File: config.mk
export PLATFORM = asap7
export DESIGN_NAME = multicycle_control
export DESIGN_NICKNAME = d
export VERILOG_FILES = /design/src/rtl/cpu_ctrl_pkg.sv /design/src/rtl/mem_wait_timer.sv /design/src/rtl/multicycle_control.sv
export SDC_FILE = /design/constraint.sdc
export NUM_CORES = 1
export LEC_CHECK = 0
export ABC_AREA = 1
export ABC_CLOCK_PERIOD_IN_PS = 275
export BUFFER_PORTS_ARGS = -buffer_cell BUFx2_ASAP7_75t_R
export CELL_PAD_IN_SITES_DETAIL_PLACEMENT = 1
export CELL_PAD_IN_SITES_GLOBAL_PLACEMENT = 2
export CORE_MARGIN = 1
export CORE_UTILIZATION = 29
export CORNER = BC
export CTS_BUF_LIST = BUFx16f_ASAP7_75t_R
export DETAILED_ROUTE_END_ITERATION = 10
export PLACE_DENSITY = 0.67
export SETUP_SLACK_MARGIN = 5.0
export SLEW_MARGIN = 0
export SYNTH_ARGS = -nofsm -noshare
export SYNTH_HDL_FRONTEND = slang
export SYNTH_HIERARCHICAL = 1
export SYNTH_MINIMUM_KEEP_SIZE = 0
export SYNTH_SLANG_ARGS = --single-unit
File: constraint.sdc
# times in ps, capacitances in fF
create_clock -name clk_i -period 275 [get_ports clk_i]
set_input_delay 13.75 -clock clk_i [delete_from_list [all_inputs] [get_ports clk_i]]
set_output_delay 13.75 -clock clk_i [all_outputs]
set_load 5 [all_outputs]
File: src/rtl/cpu_ctrl_pkg.sv
// Shared control encodings for the multi-cycle RV32I-subset core: FSM states, opcodes, mux selects.
// Imported by the control FSM, datapath and ALU control so every block agrees on the encodings.
package cpu_ctrl_pkg;

   typedef enum logic [3:0] {
      S_FETCH     = 4'd0,
      S_DECODE    = 4'd1,
      S_MEM_ADDR  = 4'd2,
      S_MEM_READ  = 4'd3,
      S_LOAD_WB   = 4'd4,
      S_MEM_WRITE = 4'd5,
      S_EXEC_R    = 4'd6,
      S_EXEC_I    = 4'd7,
      S_ALU_WB    = 4'd8,
      S_BRANCH    = 4'd9,
      S_HALT      = 4'd10
   } state_t;

   localparam logic [6:0] OP_LOAD   = 7'b0000011;
   localparam logic [6:0] OP_STORE  = 7'b0100011;
   localparam logic [6:0] OP_RTYPE  = 7'b0110011;
   localparam logic [6:0] OP_ITYPE  = 7'b0010011;
   localparam logic [6:0] OP_BRANCH = 7'b1100011;

   localparam logic [1:0] SRCA_PC    = 2'b00;
   localparam logic [1:0] SRCA_OLDPC = 2'b01;
   localparam logic [1:0] SRCA_RS1   = 2'b10;

   localparam logic [1:0] SRCB_RS2  = 2'b00;
   localparam logic [1:0] SRCB_FOUR = 2'b01;
   localparam logic [1:0] SRCB_IMM  = 2'b10;

   localparam logic [1:0] ALUOP_ADD    = 2'b00;
   localparam logic [1:0] ALUOP_BRANCH = 2'b01;
   localparam logic [1:0] ALUOP_RTYPE  = 2'b10;
   localparam logic [1:0] ALUOP_ITYPE  = 2'b11;

   // Wide enough for the largest supported wait limit (255).
   localparam int WAIT_CNT_W = 8;

   function automatic logic is_mem_state(input state_t s);
      return (s == S_FETCH) || (s == S_MEM_READ) || (s == S_MEM_WRITE);
   endfunction

endpackage

File: src/rtl/mem_wait_timer.sv
// Counts consecutive not-ready cycles of one memory access; tc_o flags the last permitted wait cycle.
// Updates every cycle; clear has priority over enable.
module mem_wait_timer
   import cpu_ctrl_pkg::*;
#(
   parameter int MEM_WAIT_MAX = 16
) (
   input  logic clk_i,
   input  logic rst_i,
   input  logic clr_i,
   input  logic en_i,
   output logic tc_o
);

   logic [WAIT_CNT_W-1:0] cnt_q;
   logic [WAIT_CNT_W-1:0] cnt_d;

   always_comb begin
      cnt_d = cnt_q;
      if (clr_i) begin
         cnt_d = '0;
      end else if (en_i) begin
         cnt_d = cnt_q + WAIT_CNT_W'(1);
      end
   end

   always_ff @(posedge clk_i) begin
      if (rst_i) begin
         cnt_q <= '0;
      end else begin
         cnt_q <= cnt_d;
      end
   end

   // A further not-ready cycle now would be the MEM_WAIT_MAX-th one.
   assign tc_o = (cnt_q == WAIT_CNT_W'(MEM_WAIT_MAX - 1));

endmodule

File: src/rtl/multicycle_control.sv
// Control FSM for the multi-cycle datapath: 3-5 cycles per instruction plus one per memory wait cycle.
// Stalls in FETCH/MEM_READ/MEM_WRITE until mem_ready_i; halts on illegal opcode or wait timeout.
module multicycle_control
   import cpu_ctrl_pkg::*;
#(
   parameter int MEM_WAIT_MAX = 16,
   parameter int RETIRE_W     = 32
) (
   input  logic                clk_i,
   input  logic                rst_i,
   input  logic [6:0]          opcode_i,
   input  logic                mem_ready_i,
   output logic                pc_write_o,
   output logic                pc_write_cond_o,
   output logic                pc_source_o,
   output logic                iord_o,
   output logic                mem_read_o,
   output logic                mem_write_o,
   output logic                ir_write_o,
   output logic                reg_write_o,
   output logic                mem_to_reg_o,
   output logic [1:0]          alu_src_a_o,
   output logic [1:0]          alu_src_b_o,
   output logic [1:0]          alu_op_o,
   output logic                illegal_o,
   output logic                fault_o,
   output logic [RETIRE_W-1:0] retired_o,
   output logic [3:0]          state_o
);

   state_t              state_q, state_d;
   logic                illegal_q, illegal_d;
   logic                fault_q, fault_d;
   logic [RETIRE_W-1:0] retired_q, retired_d;
   logic                retire;
   logic                wait_tc;
   logic                state_chg;
   logic                waiting;

   assign state_chg = (state_d != state_q);
   assign waiting   = is_mem_state(state_q) && !mem_ready_i;

   mem_wait_timer #(
      .MEM_WAIT_MAX (MEM_WAIT_MAX)
   ) u_wait_timer (
      .clk_i (clk_i),
      .rst_i (rst_i),
      .clr_i (state_chg),
      .en_i  (waiting),
      .tc_o  (wait_tc)
   );

   always_comb begin
      state_d   = state_q;
      illegal_d = illegal_q;
      fault_d   = fault_q;
      retire    = 1'b0;
      case (state_q)
         S_FETCH: begin
            if (mem_ready_i) begin
               state_d = S_DECODE;
            end else if (wait_tc) begin
               state_d = S_HALT;
               fault_d = 1'b1;
            end
         end
         S_DECODE: begin
            case (opcode_i)
               OP_LOAD, OP_STORE: state_d = S_MEM_ADDR;
               OP_RTYPE:          state_d = S_EXEC_R;
               OP_ITYPE:          state_d = S_EXEC_I;
               OP_BRANCH:         state_d = S_BRANCH;
               default: begin
                  state_d   = S_HALT;
                  illegal_d = 1'b1;
               end
            endcase
         end
         S_MEM_ADDR: state_d = (opcode_i == OP_STORE) ? S_MEM_WRITE : S_MEM_READ;
         S_MEM_READ: begin
            if (mem_ready_i) begin
               state_d = S_LOAD_WB;
            end else if (wait_tc) begin
               state_d = S_HALT;
               fault_d = 1'b1;
            end
         end
         S_LOAD_WB: begin
            retire  = 1'b1;
            state_d = S_FETCH;
         end
         S_MEM_WRITE: begin
            if (mem_ready_i) begin
               retire  = 1'b1;
               state_d = S_FETCH;
            end else if (wait_tc) begin
               state_d = S_HALT;
               fault_d = 1'b1;
            end
         end
         S_EXEC_R, S_EXEC_I: state_d = S_ALU_WB;
         S_ALU_WB, S_BRANCH: begin
            retire  = 1'b1;
            state_d = S_FETCH;
         end
         S_HALT:  state_d = S_HALT;
         default: state_d = S_FETCH;
      endcase
      retired_d = retire ? (retired_q + RETIRE_W'(1)) : retired_q;
   end

   always_comb begin
      pc_write_o      = 1'b0;
      pc_write_cond_o = 1'b0;
      pc_source_o     = 1'b0;
      iord_o          = 1'b0;
      mem_read_o      = 1'b0;
      mem_write_o     = 1'b0;
      ir_write_o      = 1'b0;
      reg_write_o     = 1'b0;
      mem_to_reg_o    = 1'b0;
      alu_src_a_o     = SRCA_PC;
      alu_src_b_o     = SRCB_RS2;
      alu_op_o        = ALUOP_ADD;
      case (state_q)
         S_FETCH: begin
            mem_read_o  = 1'b1;
            alu_src_b_o = SRCB_FOUR;
            ir_write_o  = mem_ready_i;
            pc_write_o  = mem_ready_i;
         end
         // Branch target PC_old + imm lands in ALUOut for the BRANCH cycle.
         S_DECODE: begin
            alu_src_a_o = SRCA_OLDPC;
            alu_src_b_o = SRCB_IMM;
         end
         S_MEM_ADDR: begin
            alu_src_a_o = SRCA_RS1;
            alu_src_b_o = SRCB_IMM;
         end
         S_MEM_READ: begin
            mem_read_o = 1'b1;
            iord_o     = 1'b1;
         end
         S_LOAD_WB: begin
            reg_write_o  = 1'b1;
            mem_to_reg_o = 1'b1;
         end
         S_MEM_WRITE: begin
            mem_write_o = 1'b1;
            iord_o      = 1'b1;
         end
         S_EXEC_R: begin
            alu_src_a_o = SRCA_RS1;
            alu_op_o    = ALUOP_RTYPE;
         end
         S_EXEC_I: begin
            alu_src_a_o = SRCA_RS1;
            alu_src_b_o = SRCB_IMM;
            alu_op_o    = ALUOP_ITYPE;
         end
         S_ALU_WB: reg_write_o = 1'b1;
         S_BRANCH: begin
            alu_src_a_o     = SRCA_RS1;
            alu_op_o        = ALUOP_BRANCH;
            pc_write_cond_o = 1'b1;
            pc_source_o     = 1'b1;
         end
         default: ;
      endcase
   end

   always_ff @(posedge clk_i) begin
      if (rst_i) begin
         state_q   <= S_FETCH;
         illegal_q <= 1'b0;
         fault_q   <= 1'b0;
         retired_q <= '0;
      end else begin
         state_q   <= state_d;
         illegal_q <= illegal_d;
         fault_q   <= fault_d;
         retired_q <= retired_d;
      end
   end

   assign illegal_o = illegal_q;
   assign fault_o   = fault_q;
   assign retired_o = retired_q;
   assign state_o   = state_q;

endmodule

---- Word level (Yosys, flattened, before mapping) ----
Index checks and enable logic that the tools add are counted.
storage, ports and cells
  word-level logic and storage cells ...... 63
  flip-flop bits (word level) ............. 46
  output and inout bits ................... 53
operators by class
  muxes and demuxes ....................... 19
  reduce and logical (&&, ||, !) cells .... 18
  bitwise logic cells ..................... 2
  add/sub/neg operators ................... 2
  eq/ne operators ......................... 17
operators with widths
  operator                 number
  $add A32 B1 Y32 const B  1
  $pmux W4 S7              1
  $eq A4 B3 Y1 const B     4
  $mux W4                  4
  $pmux W4 S4              1
  $eq A7 B6 Y1 const B     2
  $eq A4 B4 Y1 const B     3
  $reduce_or A2 Y1         6
  $reduce_or A3 Y1         3
  $add A8 B1 Y8 const B    1
  $eq A4 B2 Y1 const B     2
  $eq A8 B4 Y1 const B     1
  $mux W1                  8
  $pmux W2 S2              2
  $eq A7 B2 Y1 const B     1
  $eq A7 B5 Y1 const B     1
  $eq A7 B7 Y1 const B     1
  $pmux W2 S3              1
  $reduce_or A5 Y1         1
  $eq A4 B1 Y1 const B     1
  $logic_not A4 Y1         1
  $ne A4 B4 Y1             1
  $reduce_or A4 Y1         1
  $mux W3                  1
  other kinds (7)          9

---- Longest topological paths before layout ----
Gate-level depths: netlist of the first run.
  word-level depth ........................ 6
  gate-level depth with buffers ........... 14

---- Cells and area by module ----
The synthesis of the first run kept the hierarchy.
by module, submodules not included
  module              sequential area each (um^2)  cells each  area each (um^2)  instances
  multicycle_control  11.081                       328         38.287            1
  mem_wait_timer      2.333                        48          6.546             1

---- Worst setup path before layout of the first run ----
No wires, ideal clock.
  kind .................................... register to register
  from .................................... reg u_wait_timer.cnt_q[3]
  to ...................................... reg u_wait_timer.cnt_q[5]
  arrival ................................. 249.7 ps
  setup slack ............................. 10.2 ps
  stages on the path, launching flop included .. 14
  data required time ...................... 259.9 ps
  period minus slack after synthesis ...... 264.8 ps
  setup time .............................. 15.1 ps
  cells stage by stage .................... DFFHQNx1 -> NOR2x2 -> AND5x1 -> INVx1 -> AND3x1 -> AO21x1 -> NOR2x1 -> NAND3x1 -> NAND2x1 -> NAND3x1 -> NOR2x1 -> INVx1 -> AO21x2 -> NOR2x2
between the ends
  word-level cells in the longest chain between the ends .. 6
  elaborated cells on any way between the ends .. 9
ends and longest elaborated chain
  what                                 line                                                                          source
  start, declared                      mem_wait_timer.sv:15                                                          logic [WAIT_CNT_W-1:0] cnt_q;
  start signal, assigned               mem_wait_timer.sv:31                                                          cnt_q <= cnt_d;
  $eq A8 B4 Y1 *                       mem_wait_timer.sv:36                                                          assign tc_o = (cnt_q == WAIT_CNT_W'(MEM_WAIT_MAX - 1));
  named net wait_tc                    multicycle_control.sv:36                                                      logic wait_tc;
  $mux W4 *                            multicycle_control.sv:62, multicycle_control.sv:83, multicycle_control.sv:96
  $mux W4 (on tied branches)           multicycle_control.sv:93, multicycle_control.sv:60, multicycle_control.sv:81
  $pmux W4 S7 *                        multicycle_control.sv:58                                                      case (state_q)
  $ne A4 B4 Y1 *                       multicycle_control.sv:40                                                      assign state_chg = (state_d != state_q);
  named net state_chg                  multicycle_control.sv:37                                                      logic state_chg;
  $reduce_or A2 Y1 (no source line) *  --
Mark *: on every way through the listed nets, which the timed path passes. The rest lies on a longest branch.
A chain may end at the register's enable or synchronous reset.

---- Worst setup path in the final report of the first run ----
  from .................................... reg state_q[1], in the netlist state_o[1]
  to ...................................... reg u_wait_timer.cnt_q[5]
between the ends
  word-level cells in the longest chain between the ends .. 5
  elaborated cells on any way between the ends .. 19
ends and longest elaborated chain
  what                                            line                       source
  start, declared                                 multicycle_control.sv:31   state_t state_q, state_d;
  start signal, assigned                          multicycle_control.sv:180  state_q <= state_d;
  $eq A4 B3 Y1 or $mux W4 (tied branches)         --
  $reduce_or A2 Y1, or another cell as far along  multicycle_control.sv:58
  $pmux W4 S7                                     multicycle_control.sv:58
  $ne A4 B4 Y1 *                                  multicycle_control.sv:40
  named net state_chg                             multicycle_control.sv:37
  $reduce_or A2 Y1 (no source line) *             --
Marked as above.

==> results of run 1 <==
layout by cell type, fill, tap and decap left out:
master	synthesis	layout
OAI21x1	20	20
INVx1	60	60
INVx2	4	6
NAND3x1	15	15
INVx3	1	1
XOR2x2	1	1
NOR2x1	53	53
NOR2x2	11	11
AO21x2	1	1
NAND2x1	37	37
OR4x1	1	1
AND2x2	15	15
INVx8	1	1
INVx4	1	1
OA211x2	4	4
NAND2x2	6	6
AOI211x1	2	2
NOR3x1	8	8
OR2x2	1	1
OA21x2	11	11
AOI21x1	16	16
BUFx16f	0	6
BUFx3	0	11
AND3x1	28	28
OR3x1	1	1
BUFx2	5	62
AO21x1	15	15
NAND3x2	2	2
AND5x1	1	1
AND2x4	2	2
DFFHQNx1	46	46
AO221x1	1	1
NOR3x2	1	1
worst min-delay path by stage:
stage / startpoint / endpoint / cells past startpoint
2_1_floorplan: rst_i / retired_o[21]$_SDFFE_PP0P_ / 2
3_3_place_gp: retired_o[22]$_SDFFE_PP0P_ / retired_o[22]$_SDFFE_PP0P_ / 1
3_5_place_dp: retired_o[21]$_SDFFE_PP0P_ / retired_o[21]$_SDFFE_PP0P_ / 1
4_1_cts: rst_i / retired_o[29]$_SDFFE_PP0P_ / 3
5_1_grt: rst_i / retired_o[29]$_SDFFE_PP0P_ / 3
6_report: rst_i / retired_o[29]$_SDFFE_PP0P_ / 3
through the flow:
| step | area (um^2) | hold WS, ps |
|---|---|---|
| 5_1_grt | 53.95 | 16.68 |
| 4_1_cts | 53.95 | 14.80 |
| 2_1_floorplan | 44.83 | 18.58 |
| 6_report | 53.95 | 16.24 |
| 3_3_place_gp | 51.90 | 35.93 |
| 3_5_place_dp | 51.90 | 36.18 |
final cells by class:
class,instances,area share (%)
Multi-Input combinational cell,253,50.46
Sequential cell,46,24.86
Timing Repair Buffer,73,10.16
Inverter,67,5.865
Tap cell,90,4.865
Clock buffer,6,3.568
Clock inverter,2,0.2162
layer usage:
| layer | up-vias | GRT usage (%) | routed length, um |
|---|---|---|---|
| M1 | 1325 | - | - |
| M3 | 90 | 11.79 | 471 |
| M7 | - | 0 | 0 |
| M5 | 0 | 1.768 | 27 |
| M2 | 1692 | 13.22 | 439 |
| M6 | 0 | 0 | 0 |
| M4 | 32 | 2.037 | 49 |
where the power goes:
| part | internal [mW] | leakage, nW | switching, mW |
|---|---|---|---|
| combinational | 0.123 | 23.5 | 0.206 |
| clock | 0.201 | 2.02 | 0.113 |
| sequential | 0.275 | 7.58 | 0.0167 |
| total | 0.599 | 33.1 | 0.335 |
tightest hold or removal path, delay by kind of cell:
kind            cells  cell delay, ps
compound gates      1               9
buf+inv             2              34
cells by family after synthesis:
kind of cell / after synthesis / synth area share [%]
and+or+nand+nor: 182 / 43.19
buffers and inverters: 77 / 9.366
AOI/OAI and AO/OA: 70 / 17.17
DFF: 46 / 29.92
xor gates and xnor gates: 1 / 0.3577
flip-flops by register name, summed over array words and instances, names as in the netlist:
signal	count
state_o	4
retired_o	32
illegal_o	1
u_wait_timer/cnt_q	8
fault_o	1
==> run_results.csv, run 1 <==
group,metric,value,unit
critical_path,cp-endpoint,"u_wait_timer/cnt_q[5]$_SDFFE_PP0P_",
final_layout,final_core_util,35.90,%
yosys,ys_top_cells_by_area,"DFFHQNx1, NOR2x1, NAND2x1, INVx1, AND3x1",
floorplan,io_pins,63,
final_layout,fin_cells,537,
cts,tritoncts,"built",
placement,gp_congestion,0.5278,
power,powerDensity,17310,nW/um^2
floorplan,die_w,14.43,um
critical_path,end_kind,"register",
timing,fin_ws,19.44,ps
yosys,synthesis.area,44.83,um^2
final_layout,multi_input_area,27.22,um^2
final_layout,diodes,0,
timing,slew_violations,0,
placement,dp_cells,529,
cts,post-cts-setup-buffer-count,0,
drt,routed_wl,987,um
timing,skew,2.156,ps
timing,relSlewSlack,55.96,%
cts,clk_latency,33,ps
yosys,synth_top_area_share,29.92,%
cts,cts.path.max_buffers,2,
critical_path,crit_path_start,"state_o[1]$_SDFF_PP0_",
critical_path,cpLargestDelayFamily,"simple AND/OR/NAND/NOR gates",
drt,vias_per_cell,5.845,
placement,portBuffers,62,
cts,htree_num_levels,2,
critical_path,cp_max_fo,6,
yosys,ys_seq_area_share,29.92,%
yosys,synth-seq-cells,46,
timing,tightest_slew,140.9,ps
power,finalPower,0.9339,mW
drt,drtIter0Drc,48,
cts,root_buffer,"BUFx16f",
critical_path,crit_required,299,ps
critical_path,crit_type,"register to register",
yosys,yosysMostFrequentCell,"INVx1",
drt,ant_nets,0,
global_routing,grt_pass1_vias,3213,
critical_path,worstSetupStartpointType,"register",
yosys,syn_area_per_cell,0.1192,um^2
power,ir_drop,3.911,mV
global_routing,groute.usage.overall,5.916,%
job,cap_violations,0,
placement,dp_slack,15.65,ps
floorplan,start_util,29.84,%
critical_path,cp_common_cell,"NOR2x1",
timing,max_freq,3.913,GHz
drt,firstDrtPassIters,3,
drt,vias,3139,
drt,drc,0,
global_routing,grt_pass1_wl,1.572,mm
cts,cts_hold_buf,0,
timing,hold_viol,0,
yosys,synth-warning-count,33,
yosys,ys_types,34,
critical_path,crit_path_max_incr_delay,55,ps
yosys,ys.flop_type,"DFFHQNx1",
final_layout,drive_above_1_share,31.99,%
cts,cts_buffers,5,
cts,cts_sinks,46,
critical_path,cp_slowest_cell,"DFFHQNx1",
critical_path,worst-path-stages,13,
worst_hold_path,hold_class,"input pin to register",
final_layout,ff_latch_area,13.41,um^2
global_routing,grt_overflow,0,
floorplan,die_h,14.43,um
yosys,yosys.area.top_type,"DFFHQNx1",
critical_path,crit_buf_inv,3,
floorplan,dieArea,208.3,um^2
yosys,synthArstFlopShare,0,%
critical_path,r2r-start,"state_o[1]$_SDFF_PP0_",
timing,rsz0062_at_grt,"false",
critical_path,rr_worst_depth,13,
critical_path,r2r-end,"u_wait_timer/cnt_q[5]$_SDFFE_PP0P_",
timing,fin_crit_sh,92.93,%
status,outcome,"finished clean",
floorplan,fp.coreArea,150.2,um^2
placement,post-dp-hpwl,805.9,um
yosys,syn_nets,386,
final_layout,fillers,941,
timing,setup_viol,0,
timing,period_minus_slack,255.6,ps
critical_path,regToRegSetupSlack,19,ps
power,p_leak,33.06,nW
cts,clk_pin_slew_worst_paths,10,ps
yosys,yosys-top-cells-count,"INVx1, NOR2x1, DFFHQNx1, NAND2x1, AND3x1",
critical_path,arrival,280,ps
drt,wire_per_inst,1.838,um
yosys,synthCells,376,
timing,tns,0,ps
floorplan,fp-row-count,45,
global_routing,grt_max_degree,22,
cts,ctsResizeCount,0,
critical_path,crit_chain,"INVx3, NOR2x1, AND2x4, INVx1, NOR2x1, AOI21x1, NAND2x1, XOR2x2, NAND3x1, NOR2x1, INVx1, AO21x2, NOR2x2",
final_layout,nets,456,
final_layout,syn_to_final_growth,20.32,%
No activity file was read; power rests on OpenSTA's default activity.
==> run 2, diff against run 1 <==
- PLACE_DENSITY: 0.67 -> not set
- PLACE_DENSITY_LB_ADDON: not set -> 0.1
- SETUP_SLACK_MARGIN: 5.0 -> 2.0
==> run_results.csv, run 2 (synthesized netlist as in run 1, its figures left out) <==
group,metric,value,unit
power,finalPower,0.8969,mW
drt,firstDrtPassIters,2,
critical_path,cpLargestDelayFamily,"simple AND/OR/NAND/NOR gates",
cts,root_buffer,"BUFx16f",
cts,cts.path.max_buffers,2,
drt,vias_per_cell,5.942,
critical_path,crit_chain,"AND2x2, AND5x1, INVx1, AND3x1, AO21x1, NOR2x1, NAND3x1, NAND2x1, NAND3x1, NOR2x1, INVx1, AO21x2, NOR2x2",
floorplan,fp.coreArea,150.2,um^2
critical_path,r2r-start,"u_wait_timer/cnt_q[7]$_SDFFE_PP0P_",
cts,post-cts-setup-buffer-count,0,
final_layout,fin_cells,537,
timing,hold_viol,0,
timing,fin_crit_sh,93.31,%
final_layout,fillers,939,
cts,ctsResizeCount,0,
timing,rsz0062_at_grt,"false",
floorplan,dieArea,208.3,um^2
placement,dpl_cell_area,51.90,um^2
placement,post-dp-hpwl,796.7,um
power,p_leak,32.75,nW
critical_path,crit_buf_inv,2,
critical_path,crit_required,300,ps
final_layout,final_common_cell,"BUFx2",
final_layout,largest_register_ffs,32,
timing,fin_ws,18.39,ps
timing,tns,0,ps
critical_path,worstSetupStartpointType,"register",
drt,vias,3191,
placement,dp_slack,14.94,ps
critical_path,end_kind,"register",
final_layout,nets,456,
timing,fin_hold_ws,11.68,ps
timing,skew,1.996,ps
cts,clk_pin_slew_worst_paths,10,ps
global_routing,groute.usage.overall,5.944,%
worst_hold_path,hold_class,"input pin to register",
critical_path,regToRegSetupSlack,18,ps
drt,drc,0,
critical_path,cp_max_fo,3,
cts,cts_sinks,46,
final_layout,final_cell_area,53.67,um^2
cts,cts_buffers,5,
global_routing,grt_overflow,0,
global_routing,grt_max_degree,25,
power,powerDensity,16710,nW/um^2
timing,max_freq,3.897,GHz
critical_path,rr_worst_depth,13,
cts,tritoncts,"built",
floorplan,start_util,29.84,%
timing,slew_violations,0,
critical_path,crit_path_max_incr_delay,46,ps
final_layout,layout_common_cells,"BUFx2, INVx1, NOR2x1",
floorplan,fp-row-count,45,
timing,period_minus_slack,256.6,ps
job,cap_violations,0,
worst_hold_path,min_from,"rst_i",
drt,routed_wl,979,um
global_routing,grt_pass1_wl,1.578,mm
placement,portBuffers,62,
critical_path,crit_type,"register to register",
drt,ant_nets,0,
worst_hold_path,min_to,"fault_o$_SDFFE_PP0P_",
placement,gp_congestion,0.5094,
cts,cts_hold_buf,0,
critical_path,cp_slowest_cell,"DFFHQNx1",
placement,dp_cells,529,
power,ir_drop,4.306,mV
final_layout,diodes,0,
cts,htree_num_levels,2,
critical_path,arrival,282,ps
drt,wire_per_inst,1.823,um
cts,clk_latency,33,ps
timing,tightest_slew,70.52,ps
final_layout,syn_to_final_growth,19.71,%
timing,relSlewSlack,77.96,%
final_layout,final_core_util,35.72,%
floorplan,die_h,14.43,um
global_routing,grt_pass1_vias,3243,
final_layout,drive_above_1_share,31.77,%
floorplan,die_w,14.43,um
status,outcome,"finished clean",
worst_hold_path,min_path_cells,2,
timing,setup_viol,0,
floorplan,io_pins,63,
critical_path,r2r-end,"u_wait_timer/cnt_q[5]$_SDFFE_PP0P_",
drt,drtIter0Drc,42,
[run 2: changes by cell type in the layout (fill, tap and decap cells not counted)]
cell | before | now
BUFx16f | 6 | 5
INVx1 | 60 | 61
[run 2: worst max path at each step]
stage | startpoint | endpoint | slack (ps) | cells past startpoint
final | u_wait_timer/cnt_q[7]$_SDFFE_PP0P_ | u_wait_timer/cnt_q[5]$_SDFFE_PP0P_ | 18 | 13
after global routing | state_o[1]$_SDFF_PP0_ | u_wait_timer/cnt_q[5]$_SDFFE_PP0P_ | 10 | 13
after CTS | u_wait_timer/cnt_q[7]$_SDFFE_PP0P_ | u_wait_timer/cnt_q[5]$_SDFFE_PP0P_ | 19 | 13
after detailed placement | u_wait_timer/cnt_q[7]$_SDFFE_PP0P_ | u_wait_timer/cnt_q[5]$_SDFFE_PP0P_ | 15 | 13
after global placement | u_wait_timer/cnt_q[7]$_SDFFE_PP0P_ | u_wait_timer/cnt_q[5]$_SDFFE_PP0P_ | 18 | 13
after floorplan | u_wait_timer/cnt_q[3]$_SDFFE_PP0P_ | u_wait_timer/cnt_q[5]$_SDFFE_PP0P_ | 10 | 13
[run 2: layout make-up]
cell class	instances	area [um^2]	area share [%]
sequential	46	13.41	24.99
multi-input combinational	253	27.22	50.72
clock inverter	3	0.1604	0.2988
clock buffer	5	1.604	2.988
inverter	67	3.164	5.895
timing repair buffer	73	5.482	10.21
tap	90	2.624	4.890
[run 2: power breakdown]
| group | switching [mW] | internal [mW] | total [mW] |
|---|---|---|---|
| clock network | 0.107 | 0.169 | 0.276 |
| logic | 0.208 | 0.124 | 0.332 |
| registers | 0.0134 | 0.275 | 0.289 |
[run 2: routing by layer]
layer / part of all wire [%] / wire [um] / vias to the layer above / GRT usage, %
M7: 0 / 0 / - / 0
M6: 0 / 0 / 0 / 0
M5: 4.2 / 41 / 0 / 2.102
M4: 4.2 / 41 / 48 / 2.094
M3: 50 / 486 / 96 / 12.30
M2: 42 / 411 / 1722 / 12.41
M1: - / - / 1325 / -
==> run 3, diff against run 2 <==
- CTS_BUF_LIST: BUFx16f_ASAP7_75t_R -> BUFx8_ASAP7_75t_R
- CTS_CLUSTER_SIZE: not set -> 24
==> run_results.csv, run 3 (synthesized netlist as in run 1, its figures left out) <==
group,metric,value,unit
status,outcome,"finished clean",
critical_path,cp_slowest_cell,"DFFHQNx1",
power,p_seq_share,35.3,%
final_layout,nets,456,
global_routing,grt_use_m3,12.38,%
drt,wl_m4,42,um
timing,relSlewSlack,77.69,%
final_layout,layout_common_cells,"BUFx2, INVx1, NOR2x1",
cts,htree_num_levels,2,
placement,post-dp-hpwl,796.7,um
drt,wire_per_inst,1.821,um
cts,cts_sinks,46,
critical_path,cp_max_fo,3,
global_routing,grt_max_degree,25,
timing,slew_violations,0,
placement,gp_congestion,0.5094,
final_layout,final_cell_area,53.06,um^2
final_layout,diodes,0,
critical_path,crit_buf_inv,2,
timing,skew,2.237,ps
drt,drtIter0Drc,37,
power,powerDensity,15310,nW/um^2
drt,vias,3182,
cts,cts.path.max_buffers,2,
critical_path,worstSetupStartpointType,"register",
timing,max_freq,3.894,GHz
cts,cts_buffers,5,
global_routing,busiest_layer,"M3",
power,p_leak,32.00,nW
final_layout,fillers,937,
critical_path,crit_type,"register to register",
global_routing,grt_overflow,0,
power,ir_drop,3.514,mV
timing,setup_viol,0,
drt,routedLengthm2,407,um
critical_path,crit_path_max_incr_delay,47,ps
floorplan,die_h,14.43,um
power,clock_power_share,23.8,%
global_routing,grt_pass1_vias,3251,
timing,tightest_slew,71.41,ps
final_layout,drive_above_1_share,31.77,%
floorplan,fp.coreArea,150.2,um^2
cts,post-cts-setup-buffer-count,0,
cts,clk_latency,39,ps
power,finalPower,0.8125,mW
drt,wl_m3,487,um
final_layout,syn_to_final_growth,18.34,%
power,p_sw_share,38.61,%
critical_path,crit_required,307,ps
final_layout,fin_cells,537,
global_routing,grtUsagem2,12.31,%
placement,portBuffers,62,
timing,rsz0062_at_grt,"false",
power,power_switching,0.3137,mW
cts,clk_pin_slew_worst_paths,14,ps
critical_path,arrival,289,ps
placement,dp_cells,529,
timing,fin_crit_sh,93.37,%
global_routing,grtUsagem4,2.150,%
timing,tns,0,ps
floorplan,die_w,14.43,um
drt,vias_per_cell,5.926,
floorplan,io_pins,63,
critical_path,crit_chain,"AND2x2, AND5x1, INVx1, AND3x1, AO21x1, NOR2x1, NAND3x1, NAND2x1, NAND3x1, NOR2x1, INVx1, AO21x2, NOR2x2",
timing,period_minus_slack,256.8,ps
floorplan,fp-row-count,45,
power,comb_power_share,41.0,%
global_routing,groute.usage.overall,5.934,%
placement,dpl_cell_area,51.90,um^2
floorplan,dieArea,208.3,um^2
power,p_int,0.4987,mW
timing,hold_viol,0,
cts,tritoncts,"built",
final_layout,largest_register_ffs,32,
critical_path,cpLargestDelayFamily,"simple AND/OR/NAND/NOR gates",
timing,fin_hold_ws,5.797,ps
floorplan,start_util,29.84,%
worst_hold_path,hold_class,"input pin to register",
global_routing,grt_pass1_wl,1.579,mm
critical_path,end_kind,"register",
drt,routed_wl,978,um
cts,ctsResizeCount,0,
final_layout,final_common_cell,"BUFx2",
drt,ant_nets,0,
job,cap_violations,0,
drt,firstDrtPassIters,2,
cts,cts_hold_buf,0,
drt,drc,0,
cts,root_buffer,"BUFx8",
## run 3: changes by cell type in the layout (fill, tap and decap cells not counted)
cell	before	now
BUFx8	0	6
BUFx16f	5	0
INVx2	6	5
## run 3: path summary, 6_finish.rpt
kind	startpoint	endpoint	slack, ps	cells past startpoint
min	rst_i	fault_o$_SDFFE_PP0P_	6	2
min reg2reg	retired_o[22]$_SDFFE_PP0P_	retired_o[22]$_SDFFE_PP0P_	37	1
max	u_wait_timer/cnt_q[7]$_SDFFE_PP0P_	u_wait_timer/cnt_q[5]$_SDFFE_PP0P_	18	13
max reg2reg	u_wait_timer/cnt_q[7]$_SDFFE_PP0P_	u_wait_timer/cnt_q[5]$_SDFFE_PP0P_	18	13
## run 3: cell type report
type	instances	area [um^2]	share of cell area, %
flip-flops and latches	46	13.41	25.28
clock buffers	6	1.050	1.979
multi-input cells	253	27.22	51.31
repair buffers	73	5.482	10.33
clock inverters	2	0.1021	0.1924
well taps	90	2.624	4.946
inverters	67	3.164	5.963
## run 3: power groups by stage
| stage | sequential (mW) | combinational (mW) | clock, mW |
|---|---|---|---|
| floorplan | 0.291 | 0.279 | 0 |
| global placement | 0.295 | 0.338 | 0 |
| detailed placement | 0.295 | 0.336 | 0 |
| CTS | 0.287 | 0.337 | 0.198 |
| global route | 0.287 | 0.349 | 0.207 |
| finish | 0.287 | 0.333 | 0.193 |
## run 3: per-stage QoR
step           setup WS [ps]  util (%)
3_3_place_gp           17.95     34.55
6_report               18.22     35.31
2_1_floorplan          10.17         -
3_5_place_dp           14.94     34.55
5_1_grt                10.54     35.31
4_1_cts                19.95     35.31
## run 3: worst reg2reg max path, stage delays in order (launching register included)
cell and delay (ps):
DFFHQNx1 47, AND2x2 17, AND5x1 30, INVx1 14, AND3x1 22, AO21x1 19, NOR2x1 13, NAND3x1 9
NAND2x1 11, NAND3x1 9, NOR2x1 13, INVx1 15, AO21x2 23, NOR2x2 7
## run 3: per-layer routing
layer / part of all wire (%) / up-vias
M7: 0 / -
M6: 0 / 0
M1: - / 1325
M2: 42 / 1716
M3: 50 / 95
M4: 4.3 / 46
M5: 4.2 / 0
